### src/rtl/slow_fast_capture_fifo.sv
// rtl/slow_fast_capture_fifo.sv - toggle-synchronized multi-channel capture with decimation and show-ahead FIFO
// Runs entirely in the fast clock domain; src_data is only sampled in the cycle after a kept toggle event.
module slow_fast_capture_fifo #(
   parameter int N           = 12,
   parameter int CHANNELS    = 2,
   parameter int SYNC_STAGES = 2,
   parameter int DEPTH       = 16,
   parameter int DECIM_W     = 8
) (
   input  logic                        clk,
   input  logic                        rst_n,
   input  logic [CHANNELS*N-1:0]       src_data,
   input  logic                        src_toggle,
   input  logic [DECIM_W-1:0]          decim,
   output logic [CHANNELS*N-1:0]       out_data,
   output logic                        out_valid,
   input  logic                        out_ready,
   output logic [$clog2(DEPTH):0]      fill_level,
   output logic                        overflow,
   input  logic                        clear_overflow,
   output logic [15:0]                 drop_count
);

   localparam int W  = CHANNELS * N;
   localparam int AW = $clog2(DEPTH);
   localparam int PW = $clog2(SYNC_STAGES + 2);
   localparam logic [PW-1:0]      PRIME_DONE = PW'(SYNC_STAGES + 1);
   localparam logic [AW:0]        FULL_CNT   = (AW + 1)'(DEPTH);
   localparam logic [DECIM_W-1:0] DEC_ONE    = DECIM_W'(1);

   logic [SYNC_STAGES-1:0] sync_q, sync_d;
   logic                   hist_q, hist_d;
   logic [PW-1:0]          prime_cnt_q, prime_cnt_d;
   logic [DECIM_W-1:0]     dec_cnt_q, dec_cnt_d;
   logic [DECIM_W-1:0]     dec_lim_q, dec_lim_d;
   logic [W-1:0]           cap_q, cap_d;
   logic                   cap_valid_q, cap_valid_d;
   logic [W-1:0]           mem_q [DEPTH];
   logic [W-1:0]           mem_d [DEPTH];
   logic [AW-1:0]          wr_ptr_q, wr_ptr_d;
   logic [AW-1:0]          rd_ptr_q, rd_ptr_d;
   logic [AW:0]            count_q, count_d;
   logic [W-1:0]           out_data_q, out_data_d;
   logic                   overflow_q, overflow_d;
   logic [15:0]            drop_count_q, drop_count_d;

   logic                   priming, evt, keep;
   logic [DECIM_W-1:0]     dec_lim_new;
   logic                   full, pop, accept, drop;
   logic [AW-1:0]          rd_next;

   always_comb begin
      sync_d      = {sync_q[SYNC_STAGES-2:0], src_toggle};
      hist_d      = sync_q[SYNC_STAGES-1];
      priming     = (prime_cnt_q != PRIME_DONE);
      prime_cnt_d = priming ? prime_cnt_q + PW'(1) : prime_cnt_q;
      evt         = !priming && (sync_q[SYNC_STAGES-1] != hist_q);

      // decim is only looked at when the window restarts, so mid-window changes wait for the wrap
      dec_lim_new = (decim == '0) ? '0 : decim - DEC_ONE;
      keep        = evt && (dec_cnt_q == '0);
      dec_cnt_d   = dec_cnt_q;
      dec_lim_d   = dec_lim_q;
      if (evt) begin
         if (dec_cnt_q == '0) begin
            dec_lim_d = dec_lim_new;
            dec_cnt_d = (dec_lim_new == '0) ? '0 : DEC_ONE;
         end else begin
            dec_cnt_d = (dec_cnt_q == dec_lim_q) ? '0 : dec_cnt_q + DEC_ONE;
         end
      end

      cap_d       = keep ? src_data : cap_q;
      cap_valid_d = keep;
   end

   always_comb begin
      full     = (count_q == FULL_CNT);
      pop      = (count_q != '0) && out_ready;
      accept   = cap_valid_q && (!full || pop);
      drop     = cap_valid_q && full && !pop;
      rd_next  = rd_ptr_q + AW'(1);

      mem_d    = mem_q;
      wr_ptr_d = wr_ptr_q;
      if (accept) begin
         mem_d[wr_ptr_q] = cap_q;
         wr_ptr_d        = wr_ptr_q + AW'(1);
      end
      rd_ptr_d = pop ? rd_next : rd_ptr_q;

      case ({accept, pop})
         2'b10:   count_d = count_q + (AW + 1)'(1);
         2'b01:   count_d = count_q - (AW + 1)'(1);
         default: count_d = count_q;
      endcase

      // registered head keeps out_data stable while the FIFO is empty
      out_data_d = out_data_q;
      if (pop) begin
         if (count_q > (AW + 1)'(1)) out_data_d = mem_q[rd_next];
         else if (accept)            out_data_d = cap_q;
      end else if (accept && (count_q == '0)) begin
         out_data_d = cap_q;
      end

      overflow_d   = drop ? 1'b1 : (clear_overflow ? 1'b0 : overflow_q);
      drop_count_d = drop_count_q;
      if (clear_overflow)              drop_count_d = drop ? 16'd1 : 16'd0;
      else if (drop && (drop_count_q != 16'hFFFF)) drop_count_d = drop_count_q + 16'd1;
   end

   always_ff @(posedge clk or negedge rst_n) begin
      if (!rst_n) begin
         sync_q       <= '0;
         hist_q       <= 1'b0;
         prime_cnt_q  <= '0;
         dec_cnt_q    <= '0;
         dec_lim_q    <= '0;
         cap_q        <= '0;
         cap_valid_q  <= 1'b0;
         for (int i = 0; i < DEPTH; i++) mem_q[i] <= '0;
         wr_ptr_q     <= '0;
         rd_ptr_q     <= '0;
         count_q      <= '0;
         out_data_q   <= '0;
         overflow_q   <= 1'b0;
         drop_count_q <= '0;
      end else begin
         sync_q       <= sync_d;
         hist_q       <= hist_d;
         prime_cnt_q  <= prime_cnt_d;
         dec_cnt_q    <= dec_cnt_d;
         dec_lim_q    <= dec_lim_d;
         cap_q        <= cap_d;
         cap_valid_q  <= cap_valid_d;
         mem_q        <= mem_d;
         wr_ptr_q     <= wr_ptr_d;
         rd_ptr_q     <= rd_ptr_d;
         count_q      <= count_d;
         out_data_q   <= out_data_d;
         overflow_q   <= overflow_d;
         drop_count_q <= drop_count_d;
      end
   end

   assign out_data   = out_data_q;
   assign out_valid  = (count_q != '0);
   assign fill_level = count_q;
   assign overflow   = overflow_q;
   assign drop_count = drop_count_q;

endmodule

### config.mk
export PLATFORM = asap7
export DESIGN_NAME = slow_fast_capture_fifo
export DESIGN_NICKNAME = d
export VERILOG_FILES = /design/src/rtl/slow_fast_capture_fifo.sv
export SDC_FILE = /design/constraint.sdc
export NUM_CORES = 1
export LEC_CHECK = 0
export BUFFER_PORTS_ARGS = -buffer_cell BUFx2_ASAP7_75t_R
export CAP_MARGIN = 20
export CELL_PAD_IN_SITES_DETAIL_PLACEMENT = 1
export CELL_PAD_IN_SITES_GLOBAL_PLACEMENT = 1
export CORE_MARGIN = 2
export CORE_UTILIZATION = 58
export CORNER = WC
export CTS_BUF_LIST = BUFx8_ASAP7_75t_R
export CTS_CLUSTER_SIZE = 30
export DETAILED_ROUTE_END_ITERATION = 7
export GPL_TIMING_DRIVEN = 0
export PLACE_DENSITY_LB_ADDON = 0.05
export SLEW_MARGIN = 20
export SYNTH_ARGS = -nofsm -noshare
export SYNTH_HDL_FRONTEND = slang
export SYNTH_SLANG_ARGS = --single-unit
### constraint.sdc
# times in ps, capacitances in fF
create_clock -name clk -period 934 [get_ports clk]
set_input_delay 46.7 -clock clk [delete_from_list [all_inputs] [get_ports clk]]
set_output_delay 46.7 -clock clk [all_outputs]
set_load 10 [all_outputs]
Word level (Yosys, flattened, before mapping)
Cells that the tools add are included.

cells by class
  add/sub/neg operators = 8
  magnitude comparators = 4
  eq/ne operators = 8
  muxes and demuxes = 20
  bitwise logic cells = 2
  reduce and logical (&&, ||, !) cells = 24

operators with widths
  kind                                                            number
  bitwise mux 384 bit                                             1
  two-way mux 24 bit                                              7
  binary-select mux 24 bit (select 4 bit)                         1
  demux 24 bit (select 4 bit)                                     1
  two-way mux 16 bit                                              2
  logical NOT 8 bit                                               3
  two-way mux 8 bit                                               3
  adder 16 x 1 -> 16 bit (second input constant)                  1
  != test 16 bit (second input constant)                          1
  greater-or-equal comparator 5 bit (second input constant)       2
  inverter 4 -> 5 bit                                             2
  case mux 5 bit (2 select lines)                                 1
  logical AND 1 bit                                               9
  adder 4 x 1 -> 4 bit (second input constant)                    2
  adder 8 x 1 -> 8 bit (second input constant)                    1
  == test 8 bit                                                   1
  nonzero test 2 bit                                              4
  subtractor 8 x 1 -> 8 bit (second input constant)               1
  adder 5 x 1 -> 5 bit (second input constant)                    1
  == test 5 bit (second input constant)                           1
  greater-than comparator 5 x 1 -> 1 bit (second input constant)  1
  logical NOT 5 bit                                               1
  less-than comparator 5 x 1 -> 1 bit (second input constant)     1
  nonzero test 5 bit                                              1
  11 further kinds                                                17

storage, ports and cells
  flip-flop bits (word level) = 484
  logic and storage cells = 95

Longest topological paths before layout
Gate-level depths: netlist of run 1.

  depth in word-level cells = 7
  gate-level depth with buffers = 9
  depth with buffers taken out = 5

Worst setup path before layout of run 1
OpenSTA, ideal clock, no wires.

  path kind = register to register
  from = register count_q[1] (netlist: fill_level[1])
  to = register mem_q[84] (netlist name)
  library setup time = 34.0 ps
  data arrival time = 425.7 ps
  setup slack = 474.3 ps
  cell stages (with the launch flop) = 9
  buffers on the path = 3
  path through = DFFASRHQNx1 AND4x1 BUFx6f AOI211x1 AND3x1 BUFx6f BUFx12f NAND2x1 OA21x2

between the ends
  longest elaborated chain between the ends = 4

ends and longest elaborated chain
  what                                                           line    RTL
  start: declaration                                             42      logic [AW:0] count_q, count_d;
  start signal: assignment                                       140     count_q <= count_d;
  == test 5 bit / nonzero test 5 bit (equally long branches)     78, 79
  logical NOT 1 bit / logical AND 1 bit (equally long branches)  80, 79
  logical OR 1 bit *                                             80      accept = cap_valid_q && (!full || pop);
  logical AND 1 bit *                                            80
  end signal: assignment                                         137     mem_q <= mem_d;
  end: declaration                                               38      logic [W-1:0] mem_q [DEPTH];

Mark *: on every way between the ends. The rest lies on a longest branch, timed or not.
A chain may end at the register's enable or synchronous reset.

Worst setup path after layout of run 1
  from = register rd_ptr_q[2]
  to = register out_data_q[9] (netlist: out_data[9])

between the ends
  longest elaborated chain between the ends = 7

ends and longest elaborated chain
  what                                                    line  RTL
  start: declaration                                      41    logic [AW-1:0] rd_ptr_q, rd_ptr_d;
  start signal: assignment                                139   rd_ptr_q <= rd_ptr_d;
  adder 4 x 1 -> 4 bit                                    82    rd_next = rd_ptr_q + AW'(1);
  inverter 4 -> 5 bit (not written as such)               101   if (count_q > (AW + 1)'(1)) out_data_d = mem_q[rd_next];
  binary-select mux 24 bit (select 4 bit)                 101
  two-way mux 24 bit (not written as such) (2 in series)  101
  two-way mux 24 bit                                      101
  two-way mux 24 bit                                      100   if (pop) begin
  end signal: assignment                                  141   out_data_q <= out_data_d;
  end: declaration                                        43    logic [W-1:0] out_data_q, out_data_d;

No other way between the ends. The select of a mux whose other input is x is not followed.

==> results of run 1 <==
-- logic make-up (layout without fill, tap and decap cells) --
kind of cell              count (synthesis)  after routing  synth area share
and+or+nand+nor                         685            685             0.168
DFF                                     484            484             0.497
AOI/OAI and AO/OA                       829            829             0.261
buffers and inverters                   320            614            0.0625
xor gates and xnor gates                 25             25            0.0109
other                                     1            484          0.000118
-- cells in the final DEF (no fill, tap or decap), types with 58 or more instances in the layout --
cell                     count
AND2x2_ASAP7_75t_R         358
AO21x1_ASAP7_75t_R          81
AOI21x1_ASAP7_75t_R        357
BUFx2_ASAP7_75t_R          321
BUFx8_ASAP7_75t_R           87
DFFASRHQNx1_ASAP7_75t_R    484
INVx1_ASAP7_75t_R          117
NAND2x1_ASAP7_75t_R        111
OA211x2_ASAP7_75t_R         78
OA21x2_ASAP7_75t_R         107
OAI21x1_ASAP7_75t_R         58
TIEHIx1_ASAP7_75t_R        484
-- tightest hold or removal path: cells and delay by family --
family	cells	cell delay (ps)
simple gates	1	36
compound gates	2	37
buf+inv	2	50
-- what timing repair did --
item / 4_1_cts / 5_1_grt
endpoints found under the hold margin: 145 / 1
hold buffers: 93 / 1
resized for setup: 0 / 0
-- per-layer routing --
layer | vias up | part of all wire
M5 | 16 | 0.032
M4 | 327 | 0.16
M1 | 9031 | -
M6 | 3 | 0.0014
M3 | 2839 | 0.52
M7 | - | 0.00026
M2 | 16400 | 0.29
-- final timing paths --
check                                        start                        end  slack (ps)  depth (start not counted)
setup / recovery           rd_ptr_q[2]$_DFFE_PN0P_    out_data[9]$_DFFE_PN0P_         344                          6
hold / removal                      clear_overflow  drop_count[1]$_DFFE_PN0P_          14                          5
setup reg to reg           rd_ptr_q[2]$_DFFE_PN0P_    out_data[9]$_DFFE_PN0P_         344                          6
hold reg to reg                sync_q[0]$_DFF_PN0_        sync_q[1]$_DFF_PN0_          72                          1
max in group asynchronous                    rst_n  drop_count[3]$_DFFE_PN0P_         515                         10
min in group asynchronous                    rst_n     mem_q[200]$_DFFE_PN0P_          15                          5
-- cell type report --
cell class	instances	area [sq um]	area share
Tap cell	231	6.74	0.0157
Timing Repair Buffer	185	16.9	0.0392
Multi-Input combinational cell	1539	163	0.378
Tie cell	484	21.2	0.0492
Buffer	213	18.4	0.0427
Inverter	107	4.69	0.0109
Clock inverter	23	1.21	0.00281
Clock buffer	86	15.0	0.0350
Sequential cell	484	183	0.426
-- power by group through the flow --
stage	Clock (mW)	Sequential, mW	Combinational (mW)
3_5_place_dp	0	0.787	0.909
6_report	0.428	0.783	0.959
3_3_place_gp	0	0.795	0.888
2_1_floorplan	0	0.768	0.696
4_1_cts	0.422	0.778	0.928
5_1_grt	0.443	0.789	0.978
-- state kept, by name (all words and copies together), names as in the netlist --
register / count
rd_ptr_q: 4
drop_count: 16
wr_ptr_q: 4
out_data: 24
dec_lim_q: 8
mem_q: 384
cap_valid_q: 1
cap_q: 24
hist_q: 1
fill_level: 5
overflow: 1
sync_q: 2
dec_cnt_q: 8
prime_cnt_q: 2
==> impl_summary.md, run 1 <==
Cells and area
Measured on the finished design, the core utilization comes to 0.688. The number of non-filler instances in the completed layout is between 3000 and 4000. Counting the fill cells in the layout gives around 4400.

The number of antenna diodes in the final layout is 0. At the end of the flow, the number of nets in the layout was a little over 3000. Of the cells placed in the final design, the portion with a size suffix greater than 1 is 0.363.

Summing all non-filler instances in the final layout gives an area of about 430 sq um. The area growth from synthesis to layout is 16.5%.

Timing
The setup slack after layout is around 340 ps. Derived from the worst setup path, the maximum achievable clock frequency is about 1700 MHz. Across the routed clock network, the largest skew measured is slightly above 10 ps.

The summed negative setup slack over all endpoints is 0 ps. In this run the tightest slew margin relative to its limit is 0.311. The worst path needs between 500 and 600 ps of the cycle, external delays included. The actual slew at the worst max-slew pin is about 220 ps. The number of slew-limit violations in the final report came to 0. The count of endpoints failing hold in the final timing report is 0. The post-route clock period utilization is 0.631. The worst hold slack is around 14 ps. Setup repair after global routing left no endpoint under its margin. Setup violations remaining at the end of the flow were counted as 0.

Critical path
The signal on the critical path passes through INVx1 > BUFx2 > BUFx2 > OAI22x1 > OR3x1 > AO221x1. STA classifies the critical path endpoint as a flip-flop. On the worst path, the slowest cell contributes a delay of ~130 ps. The setup path with the least slack is of type flip-flop to flip-flop. At the worst endpoint, the arrival time is just over 700 ps. The data required time at the worst endpoint is ~1100 ps.

The type of origin of the critical path is a flip-flop. The slowest cell on the critical path is DFFASRHQNx1_ASAP7_75t_R. The most common cell type on the critical path is BUFx2_ASAP7_75t_R.

The total buffers and inverters traversed by the critical path is 3. On the critical path the largest part of the delay comes from buffers and inverters. In this run the worst path has a maximum fanout of 10.

CTS
The clock insertion delay at the later pin of the skew report is 135 ps. TritonCTS created slightly below 60 clock buffers. The number of H-tree levels is 2. The CTS tree is built. The clock-pin slew reported for the worst setup and hold paths after clock tree synthesis is roughly 23 ps.

The count of buffers added by post-CTS timing repair for setup is 0. The number of clock sinks is 484. In this run the deepest clock path goes through 3 buffers.

The root buffer selected by CTS is BUFx8_ASAP7_75t_R.

Die
The die width is between 20 and 30 um. After floorplanning, the core was sized to cover around 630 sq um. The initialized floorplan defines slightly above 90 standard-cell rows. The starting utilization of the core area is 0.591. The die area is 854 sq um. Measured along the y axis, the die boundary spans approximately 29 um.

The number of primary I/O pins is 84.

Pwr
The switching share of total power is 0.400. The share of total power dissipated in combinational logic is 0.442. IR analysis of the VDD net gives a maximum drop of 1.88 mV. The leakage power is 4770 nW. For this design the ratio of total power to cell area is just over 5000 mW/mm^2. The total power is ~2.2 mW. The share of total power in sequential cells is 0.361. The share of total power dissipated in the clock network is 0.197. In this run the power spent charging and discharging nets is 0.868 mW.

The design internal power is approximately 1.3 mW.

Route
The detailed router placed about 29000 vias in this run. For this run, the detailed router's first-pass iteration total came to 4. The M3 wirelength from detailed routing is 6.09 mm.

After detailed routing, the average wire length per cell comes to about 3.5 um. After detailed routing, the number of remaining DRC violations is 0. The via density per instance is 8.52. The routed length on M2 is ~3.4 mm.

The number of nets with antenna violations after routing is 0. In this run, the number of DRC markers left after iteration 0 of detailed routing was slightly below 900. The aggregate routed wire length is about 12 mm.

Detailed routing placed a total of about 1.9 mm of wire on M4.

Synthesis
The synthesized netlist occupies a cell area of about 370 sq um. By area the synthesized netlist is led by DFFASRHQNx1_ASAP7_75t_R, AOI21x1_ASAP7_75t_R, AND2x2_ASAP7_75t_R, OA21x2_ASAP7_75t_R, BUFx2_ASAP7_75t_R. The count of cell types in the netlist is 42.

The synthesized flop and latch total is approximately 480. For this run, the number of Yosys warnings is 1. The synthesized area per cell is roughly 0.16 sq um. Synthesis handed over a netlist of 2344 instances. The primary flip-flop cell chosen by synthesis mapping is DFFASRHQNx1_ASAP7_75t_R. In the post-synthesis netlist, the cell with the most instances is DFFASRHQNx1_ASAP7_75t_R.

In the synthesized netlist, the cells that appear most often are DFFASRHQNx1_ASAP7_75t_R, AND2x2_ASAP7_75t_R, AOI21x1_ASAP7_75t_R, BUFx2_ASAP7_75t_R, NAND2x1_ASAP7_75t_R. The top cell type by total area after synthesis is DFFASRHQNx1_ASAP7_75t_R. The fraction of post-synthesis cell area in the top cell type by area is 0.497. The sequential fraction of the synthesis area is 0.497.

In the synthesized netlist the async set-or-reset flop fraction comes to 1.00.

Placement
After detailed placement, the design holds a cell count of between 3000 and 4000. The post-placement worst setup slack is between 300 and 400 ps. The instance area after placement is about 400 sq um. The HPWL after detailed placement is 8.01 mm. Routability-driven placement finished with a final weighted congestion of roughly 0.66. The count of input and output buffers is between 80 and 90.

Global routing
The wire length of the first global-routing pass is approximately 16 mm. The layer with the highest usage after global routing is M2. The global routing usage on M4 is 0.0457. The global-route M2 utilization is 0.338. The total global-route track usage is 0.153. The total overflow reported by the global router is 0. The M3 track utilization from global routing is 0.328.

Entering global routing, the biggest net connects 60 pins. The number of global-route vias before repair is approximately 25000.

Status
The run finished with clean final reports.

Flow run
Across the run, the number of max-cap violations was 0.

Min path
The path type of the worst min-delay path is input pin to flip-flop.
No activity file was read; power rests on OpenSTA's default activity.
==> inputs of run 2 (changes only) <==
- ABC_AREA: unset -> 1
- CORE_UTILIZATION: 58 -> 48
- clock period: 934 -> 500 ps (I/O delays scaled with it)
==> run 2 against run 1 <==
The flow now finishes with violations (setup timing). Non-clock buffer count up 63. Register-to-register slack worse by 350 ps. First-iteration DRC count down 44%. Total power up 92%. Critical path depth up 4. Area after synthesis up 6.3%. Highest routed layer is now M6.
==> impl_summary.md, run 2 <==
Status
The flow ran to the end, but the final reports show violations. The checks that failed: setup timing.

Route
The number of nets with antenna violations after routing is 0 (unchanged). The remaining routing DRC violations is 0 (unchanged). The via count is 29400 (+2.9%). The length of the first detailed-routing pass in iterations was 5 (+1). The aggregate routed wire length came to 11.7 mm (+0.10%). The number of design-rule violations left by the first detailed-router iteration is 504 (-44%). The routed wirelength normalized by instance count came to 3.10 um (-11%). The via density per instance is 7.75 (-9.0%).

Cells and area
Leaving out fill and tap cells, the most frequent cell in the layout is OAI21x1_ASAP7_75t_R. Compared with the post-synthesis result, the final layout area differs by 18.2%. The fraction of final layout cells sized beyond drive strength 1 came to 0.190 (-0.174).

The number of non-filler instances in the completed layout is 3791 (+13%). The number of nets in the layout came to 3523 (+13%). The number of antenna cells inserted is 0 (unchanged). Leaving out fill and tap cells, the most frequent cells in the layout are OAI21x1_ASAP7_75t_R, DFFASRHQNx1_ASAP7_75t_R, TIEHIx1_ASAP7_75t_R, INVx1_ASAP7_75t_R, NOR2x1_ASAP7_75t_R.

The utilization after layout is 0.574 (-0.114). Ranked by flip-flop count, first place goes to mem_q. The flip-flop count of the largest register after layout is 384 (unchanged).

Critical path
The highest net fanout along the worst path is 10 (unchanged). By startpoint and endpoint, the worst setup path is classified as flip-flop to flip-flop. The register-to-register setup slack is -3 ps (-347 ps). The startpoint of the worst register-to-register path is fill_level[0]$_DFFE_PN0P_. The worst register-to-register path ends at mem_q[58]$_DFFE_PN0P_. STA classifies the critical path endpoint as a flip-flop. The end point of the critical path is mem_q[58]$_DFFE_PN0P_. The worst path arrival time was 591 ps (-119 ps).

STA classifies the critical path startpoint as a flip-flop. The worst reg2reg path depth is 10 (+4). The launching element of the worst setup path is fill_level[0]$_DFFE_PN0P_.

The data required time at the worst endpoint is 589 ps (-466 ps).

CTS
TritonCTS built the clock tree. The number of clock sinks is 484 (unchanged). The number of clock buffers inserted by TritonCTS is 67 (+16%). The clock tree buffer depth is 3 (unchanged). The number of H-tree levels is 3 (+1).

The clock insertion delay at the later pin of the skew report is 130 ps (-5 ps). The root buffer selected by CTS is BUFx8_ASAP7_75t_R. The clock-pin slew reported for the worst setup and hold paths after clock tree synthesis is 22 ps (about the same).

Die
The die width was 32.6 um (+11%). The die area is 0.00106 sq mm (+24%). The number of rows in the core area was 105 (+14%). The starting utilization of the core area is 0.485 (-0.105). The number of primary I/O pins is 84 (unchanged). The area of the core region was 808 sq um (+29%). The die height was 32.6 um (+11%).

Synthesis
Among all flip-flop cells after synthesis, the most frequent one is DFFASRHQNx1_ASAP7_75t_R. The XOR/XNOR share of the synthesized area is 0.0102 (-0.000639). The post-synthesis adder-cell area fraction is 0 (unchanged).

The yosys synthesis warning count is 1 (unchanged). The simple-gate share of the synthesized area is 0.133 (-0.0350). The count of cell types in the netlist is 37 (-12%).

The main combinational cell family by area after synthesis is compound AO/OA/AOI/OAI gates. The async set-or-reset flop fraction in the synthesized netlist is 1.00 (unchanged). The fraction of post-synthesis cell area in the top cell type by area was 0.468 (-0.0292).

The number of instances in the synthesized netlist is 2690 (+15%). The synthesized area per cell was 0.146 sq um (-7.4%). The synthesized flop and latch total is 484 (unchanged). The post-synthesis cell area came to 392 sq um (+6.3%). The synthesized design spends more area on one cell type than any other, namely DFFASRHQNx1_ASAP7_75t_R. The fraction of the mapped netlist area in compound gates is 0.301 (+0.0394).

The sequential fraction of the synthesis area was 0.468 (-0.0292). Sorting the synthesized cells by how often they occur yields OAI21x1_ASAP7_75t_R, DFFASRHQNx1_ASAP7_75t_R, INVx1_ASAP7_75t_R, NOR2x1_ASAP7_75t_R, AO21x1_ASAP7_75t_R. The most frequent cell after synthesis is OAI21x1_ASAP7_75t_R. Yosys attributes the largest share of cell area to DFFASRHQNx1_ASAP7_75t_R, OAI21x1_ASAP7_75t_R, NOR2x1_ASAP7_75t_R, AO21x1_ASAP7_75t_R, INVx1_ASAP7_75t_R.

Timing
Setup repair after global routing could not meet its margin everywhere. The post-route clock period utilization is 1.01 (+0.374). The number of slew-limit violations in the final report is 0 (unchanged). The worst clock skew on the final layout is 9.16 ps (-0.961 ps). The worst hold slack came to 8.86 ps (-5.12 ps).

The count of endpoints failing hold in the final timing report is 0 (unchanged). The setup slack after layout is -2.59 ps (-347 ps). The final setup violation count came to 15 (+15).

The achievable clock frequency is 1990 MHz (+17%). The minimum clock period after layout came to 503 ps (-87.1 ps). The actual slew at the worst max-slew pin is 174 ps (-46.1 ps). The remaining max-slew budget at the tightest pin is 0.455 (+0.144).

Global routing
The total global-route track usage is 0.129 (-0.0235). The total overflow reported by the global router came to 0 (unchanged). The maximum number of pins on one net before global-route repair came to 62 (+3.3%). The number of global-route vias before repair is 26900 (+6.6%). The wire length of the first global-routing pass is 16.9 mm (+4.4%).

Pwr
The leakage power was 4840 nW (+1.4%). The power density of the placed cells was 8980 mW/mm^2 (+78%). The clock share of power was 0.187 (-0.010).

The design internal power was 2.21 mW (+70%). The share of total power in sequential cells is 0.266 (-0.095). The part of the power in combinational logic is 0.546 (+0.104). The largest vdd supply drop is 3.59 mV (+91%). The switching share of total power is 0.468 (+0.0681).

The switching power came to 1.95 mW (+120%). The total power is 4.17 mW (+92%).

Placement
The final estimated routing congestion in global placement is 0.595 (-9.5%). The post-placement worst setup slack is -87.8 ps (-456 ps). The count of input and output buffers is 83 (+1.2%). The detailed placement HPWL is 8.56 mm (+6.9%). The number of placed instances with taps included was 3528 (+12%).

Flow run
The reported max-cap violation count is 0 (unchanged).

Min path
In this run the worst hold path is classified as input pin to flip-flop.
==> run 2: cell types whose count changed after synthesis, moves of 26 or more <==
cell / before / now
AO21x1_ASAP7_75t_R: 81 / 270
OA211x2_ASAP7_75t_R: 78 / 1
OA21x2_ASAP7_75t_R: 107 / 25
BUFx2_ASAP7_75t_R: 146 / 117
AOI22x1_ASAP7_75t_R: 3 / 53
OR3x1_ASAP7_75t_R: 46 / 20
INVx1_ASAP7_75t_R: 106 / 343
AOI21x1_ASAP7_75t_R: 357 / 83
AO22x1_ASAP7_75t_R: 15 / 59
OAI21x1_ASAP7_75t_R: 58 / 512
BUFx3_ASAP7_75t_R: 36 / 82
AND2x2_ASAP7_75t_R: 358 / 27
NOR2x1_ASAP7_75t_R: 57 / 321
==> run 2: power groups by stage <==
stage | Sequential, mW | Clock, mW | Combinational, mW
3_5_place_dp | 1.13 | 0 | 2.14
3_3_place_gp | 1.14 | 0 | 2.11
6_report | 1.11 | 0.780 | 2.27
2_1_floorplan | 1.11 | 0 | 1.65
5_1_grt | 1.12 | 0.819 | 2.35
4_1_cts | 1.11 | 0.784 | 2.23
==> run 2: how the worst min path moves through the flow <==
stage                 from                  endpoint  slack [ps]  depth (start not counted)
3_5_place_dp    src_toggle       sync_q[0]$_DFF_PN0_          32                          1
3_3_place_gp    src_toggle       sync_q[0]$_DFF_PN0_          32                          1
4_1_cts           decim[0]  dec_lim_q[0]$_DFFE_PN0P_           1                          6
5_1_grt        src_data[1]      cap_q[1]$_DFFE_PN0P_           5                          5
6_report       src_data[1]      cap_q[1]$_DFFE_PN0P_           9                          5
2_1_floorplan        rst_n      cap_q[0]$_DFFE_PN0P_          -3                          0
==> run 2: final cells by class <==
cell class,count,area (sq um)
clock inverters,28,1.36
flip-flops and latches,484,183
repair buffers,247,22.1
multi-input cells,1640,175
plain buffers,214,23.2
inverters,348,15.5
tie cells,484,21.2
clock buffers,83,14.5
well taps,263,7.67
fillers,5621,345
==> run 2: timing repair <==
item,4_1_cts,5_1_grt
setup endpoints to repair,426,386
cloned,1,3
pin swaps,9,6
hold endpoints to repair,231,0
setup buffers,21,29
hold buffers,101,0
==> run 2: through the flow <==
stage               area, sq um  TNS (ps)
finish                      464     -21.1
global route                464      -138
CTS                         460         0
detailed placement          432    -29713
global placement            428   -558341
floorplan                   415     -1225
==> run 2: layer usage <==
metal / wire, um / global-route usage / up-vias
M7: 0 / 0 / -
M6: 1 / 0 / 0
M5: 264 / 0.0205 / 4
M4: 1350 / 0.0337 / 214
M3: 6030 / 0.277 / 1961
M2: 4100 / 0.297 / 17200
M1: - / - / 9977
==> run 2: cells by family after synthesis <==
| family | after synthesis |
|---|---|
| XOR/XNOR | 25 |
| buffers and inverters | 565 |
| AO/OA/AOI/OAI | 1048 |
| other | 1 |
| flip-flops | 484 |
| AND/OR/NAND/NOR | 567 |
==> run 2: critical path: stages, from the launching register on <==
cell                     delay [ps]
DFFASRHQNx1_ASAP7_75t_R         106
AND2x4_ASAP7_75t_R               44
AND3x4_ASAP7_75t_R               37
AOI21x1_ASAP7_75t_R              22
BUFx6f_ASAP7_75t_R               41
NAND2x2_ASAP7_75t_R              28
BUFx3_ASAP7_75t_R                35
OR3x1_ASAP7_75t_R                46
BUFx6f_ASAP7_75t_R               36
BUFx12f_ASAP7_75t_R              33
OAI21x1_ASAP7_75t_R              19
==> inputs of run 3 (changes only) <==
- MAX_ROUTING_LAYER: unset -> M5
==> run 3 against run 2 <==
The flow still finishes with violations (setup timing). Hold slack lost 1.0 ps. Highest routed layer is now M5. Die area unchanged. Final area grew 0.13%. Largest cell class unchanged. Critical path depth is the same. Combinational power about the same. Largest power group unchanged. Clock skew is 1.2 ps higher.
==> impl_summary.md, run 3 (same netlist as run 2, synthesis figures left out) <==
Min path
The worst hold path belongs to the class input pin to flip-flop. The startpoint of the worst hold path is src_data[1].

Die
The die height was 32.6 um (unchanged). The die width is 32.6 um (unchanged). The number of rows in the core area came to 105 (unchanged). The starting utilization of the core area is 0.485 (unchanged).

The area of the core region is 808 sq um (unchanged). The number of primary I/O pins was 84 (unchanged). The die area is 0.00106 sq mm (unchanged).

Flow run
The reported max-cap violation count was 0 (unchanged).

Placement
The count of input and output buffers is 83 (unchanged). The final estimated routing congestion in global placement is 0.667 (+12%). The number of placed instances with taps included is 3528 (unchanged). The detailed placement HPWL is 8.56 mm (unchanged). The post-placement worst setup slack was -87.9 ps (-0.0894 ps).

Route
The routed length on M4 was 1.36 mm (+0.82%). The via density per instance was 7.80 (+0.55%). The number of nets with antenna violations after routing is 0 (unchanged). The number of design-rule violations left by the first detailed-router iteration came to 581 (+15%). The M3 wirelength from detailed routing is 6.03 mm (about the same). The routed wirelength normalized by instance count is 3.10 um (+0.14%).

The length of the first detailed-routing pass in iterations is 4 (-1). The routed length on M2 is 4.11 mm (+0.17%). The remaining routing DRC violations came to 0 (unchanged). The via count was 29600 (+0.60%). The aggregate routed wire length is 11.8 mm (+0.20%).

Cells and area
The flip-flop count of the largest register after layout is 384 (unchanged). The number of non-filler instances in the completed layout came to 3793 (+0.053%). The number of antenna cells inserted was 0 (unchanged). In the layout the commonest cells are OAI21x1_ASAP7_75t_R, DFFASRHQNx1_ASAP7_75t_R, TIEHIx1_ASAP7_75t_R, INVx1_ASAP7_75t_R, NOR2x1_ASAP7_75t_R. The library cell used most frequently in the layout, excluding fill and tap cells, is OAI21x1_ASAP7_75t_R. The fraction of final layout cells sized beyond drive strength 1 was 0.190 (about the same). The total of fill cells in the finished design is 5622 (+0.018%). The number of nets in the layout came to 3525 (+0.057%). The register containing the most flip-flops in the final layout is mem_q.

The signed area change from the synthesized netlist to the final layout is 18.4%.

CTS
The clock tree buffer depth is 3 (unchanged). The CTS tree is built. The number of clock sinks was 484 (unchanged).

The clock insertion delay at the later pin of the skew report came to 131 ps (+2 ps). The number of clock buffers inserted by TritonCTS is 67 (unchanged). The clock-pin slew reported for the worst setup and hold paths after clock tree synthesis is 23 ps (about the same). The root buffer selected by CTS is BUFx8_ASAP7_75t_R. The number of H-tree levels is 3 (unchanged).

Pwr
The largest vdd supply drop is 3.59 mV (+0.22%). The total power is 4.17 mW (+0.18%). The leakage power came to 4860 nW (+0.42%).

The power density of the placed cells came to 8990 mW/mm^2 (about the same).

Critical path
The worst path arrival time came to 590 ps (about the same). The highest net fanout along the worst path is 10 (unchanged). The worst reg2reg path depth is 10 (unchanged).

The startpoint of the worst register-to-register path is fill_level[0]$_DFFE_PN0P_. The data required time at the worst endpoint came to 589 ps (about the same). The register-to-register setup slack was -2 ps (about the same).

The peak per-stage delay on the critical path came to 106 ps (about the same). The most critical setup path has its endpoint at mem_q[58]$_DFFE_PN0P_. The signal on the critical path passes through AND2x4 > AND3x4 > AOI21x1 > BUFx6f > NAND2x2 > BUFx3 > OR3x1 > BUFx6f > BUFx12f > OAI21x1. The most common cell type on the critical path is BUFx6f_ASAP7_75t_R. The critical path in this run is classified as flip-flop to flip-flop.

The element type at the critical path end is a flip-flop. The worst setup path is launched from a flip-flop. The slowest stage of the critical path belongs to the cell DFFASRHQNx1_ASAP7_75t_R. The endpoint of the worst-slack reg-to-reg timing path is mem_q[58]$_DFFE_PN0P_. The launching element of the worst setup path is fill_level[0]$_DFFE_PN0P_.

Timing
The final setup violation count is 13 (-2). The worst clock skew on the final layout is 10.3 ps (+1.17 ps). Setup repair after global routing could not meet its margin everywhere. The remaining max-slew budget at the tightest pin is 0.421 (-0.0341). The actual slew at the worst max-slew pin is 185 ps (+10.9 ps). The setup slack after layout is -1.94 ps (+0.655 ps).

The count of endpoints failing hold in the final timing report is 0 (unchanged). The minimum clock period after layout is 502 ps (-0.655 ps). The post-route clock period utilization is 1.00 (-0.00131).

The summed negative setup slack over all endpoints is -13.8 ps (+7.29 ps). The worst hold slack is 7.84 ps (-1.02 ps). The number of slew-limit violations in the final report was 0 (unchanged).

The achievable clock frequency came to 1990 MHz (+0.13%).

Global routing
The wire length of the first global-routing pass is 16.9 mm (about the same). The total global-route track usage is 0.169 (+0.0392). The number of global-route vias before repair came to 26900 (-0.13%).

The total overflow reported by the global router is 0 (unchanged). The maximum number of pins on one net before global-route repair came to 62 (unchanged).

Status
The final reports fail on setup timing. The flow ran to the end, but the final reports show violations.
## run 3: cell types whose count changed in the layout (fill, tap and decap cells not counted)
cell,previous run,this run
BUFx6f_ASAP7_75t_R,36,33
BUFx4f_ASAP7_75t_R,26,29
BUFx5_ASAP7_75t_R,0,1
OR3x1_ASAP7_75t_R,19,20
BUFx3_ASAP7_75t_R,63,60
BUFx12f_ASAP7_75t_R,18,21
BUFx2_ASAP7_75t_R,302,303
OR3x2_ASAP7_75t_R,1,0
## run 3: worst max-delay path, delay by kind of cell, from the launching register on
family | cells | cell delay, ps
compound gates | 2 | 42
buf+inv | 4 | 145
flops | 1 | 106
simple gates | 4 | 153
## run 3: how the worst min path moves through the flow
stage	cells after the start	slack (ps)	to
finish	5	8	cap_q[1]$_DFFE_PN0P_
global route	5	5	cap_q[1]$_DFFE_PN0P_
CTS	6	1	dec_lim_q[0]$_DFFE_PN0P_
detailed placement	1	32	sync_q[0]$_DFF_PN0_
global placement	1	32	sync_q[0]$_DFF_PN0_
floorplan	0	-3	cap_q[0]$_DFFE_PN0P_
## run 3: metal layers
metal  vias to the layer above  global-route usage  part of all wire
M4                         184              0.0331              0.12
M5                           0              0.0205             0.022
M7                           -                   -                 0
M2                       17400               0.298              0.35
M1                        9981                   -                 -
M3                        2025               0.277              0.51
M6                           0                   -                 0
## run 3: area by class of cell
class                      count  area [sq um]  share of cell area
inverter                     348          15.5              0.0333
sequential                   484           183               0.395
tap                          263          7.67              0.0165
buffer                       215          23.4              0.0505
clock inverter                28          1.36             0.00292
tie                          484          21.2              0.0456
multi-input combinational   1640           175               0.376
timing repair buffer         248          22.4              0.0483
clock buffer                  83          14.5              0.0313
## run 3: what timing repair did
action	CTS	global route
setup buffers	21	29
setup endpoints to repair	426	385
cloned	1	4
pin swaps	9	6
hold endpoints to repair	231	0
hold buffers	101	0
## run 3: where the power goes
part	switching (mW)	internal [mW]	total (mW)	leakage, nW
combinational	1.51	0.767	2.28	3410
sequential	0.110	0.998	1.11	1170
clock	0.335	0.447	0.782	287
total	1.96	2.21	4.17	4860
## run 3: per-stage QoR
stage | instance area (sq um) | util
floorplan | 415 | -
global placement | 428 | 0.530
detailed placement | 432 | 0.535
CTS | 460 | 0.569
global route | 464 | 0.574
finish | 464 | 0.574
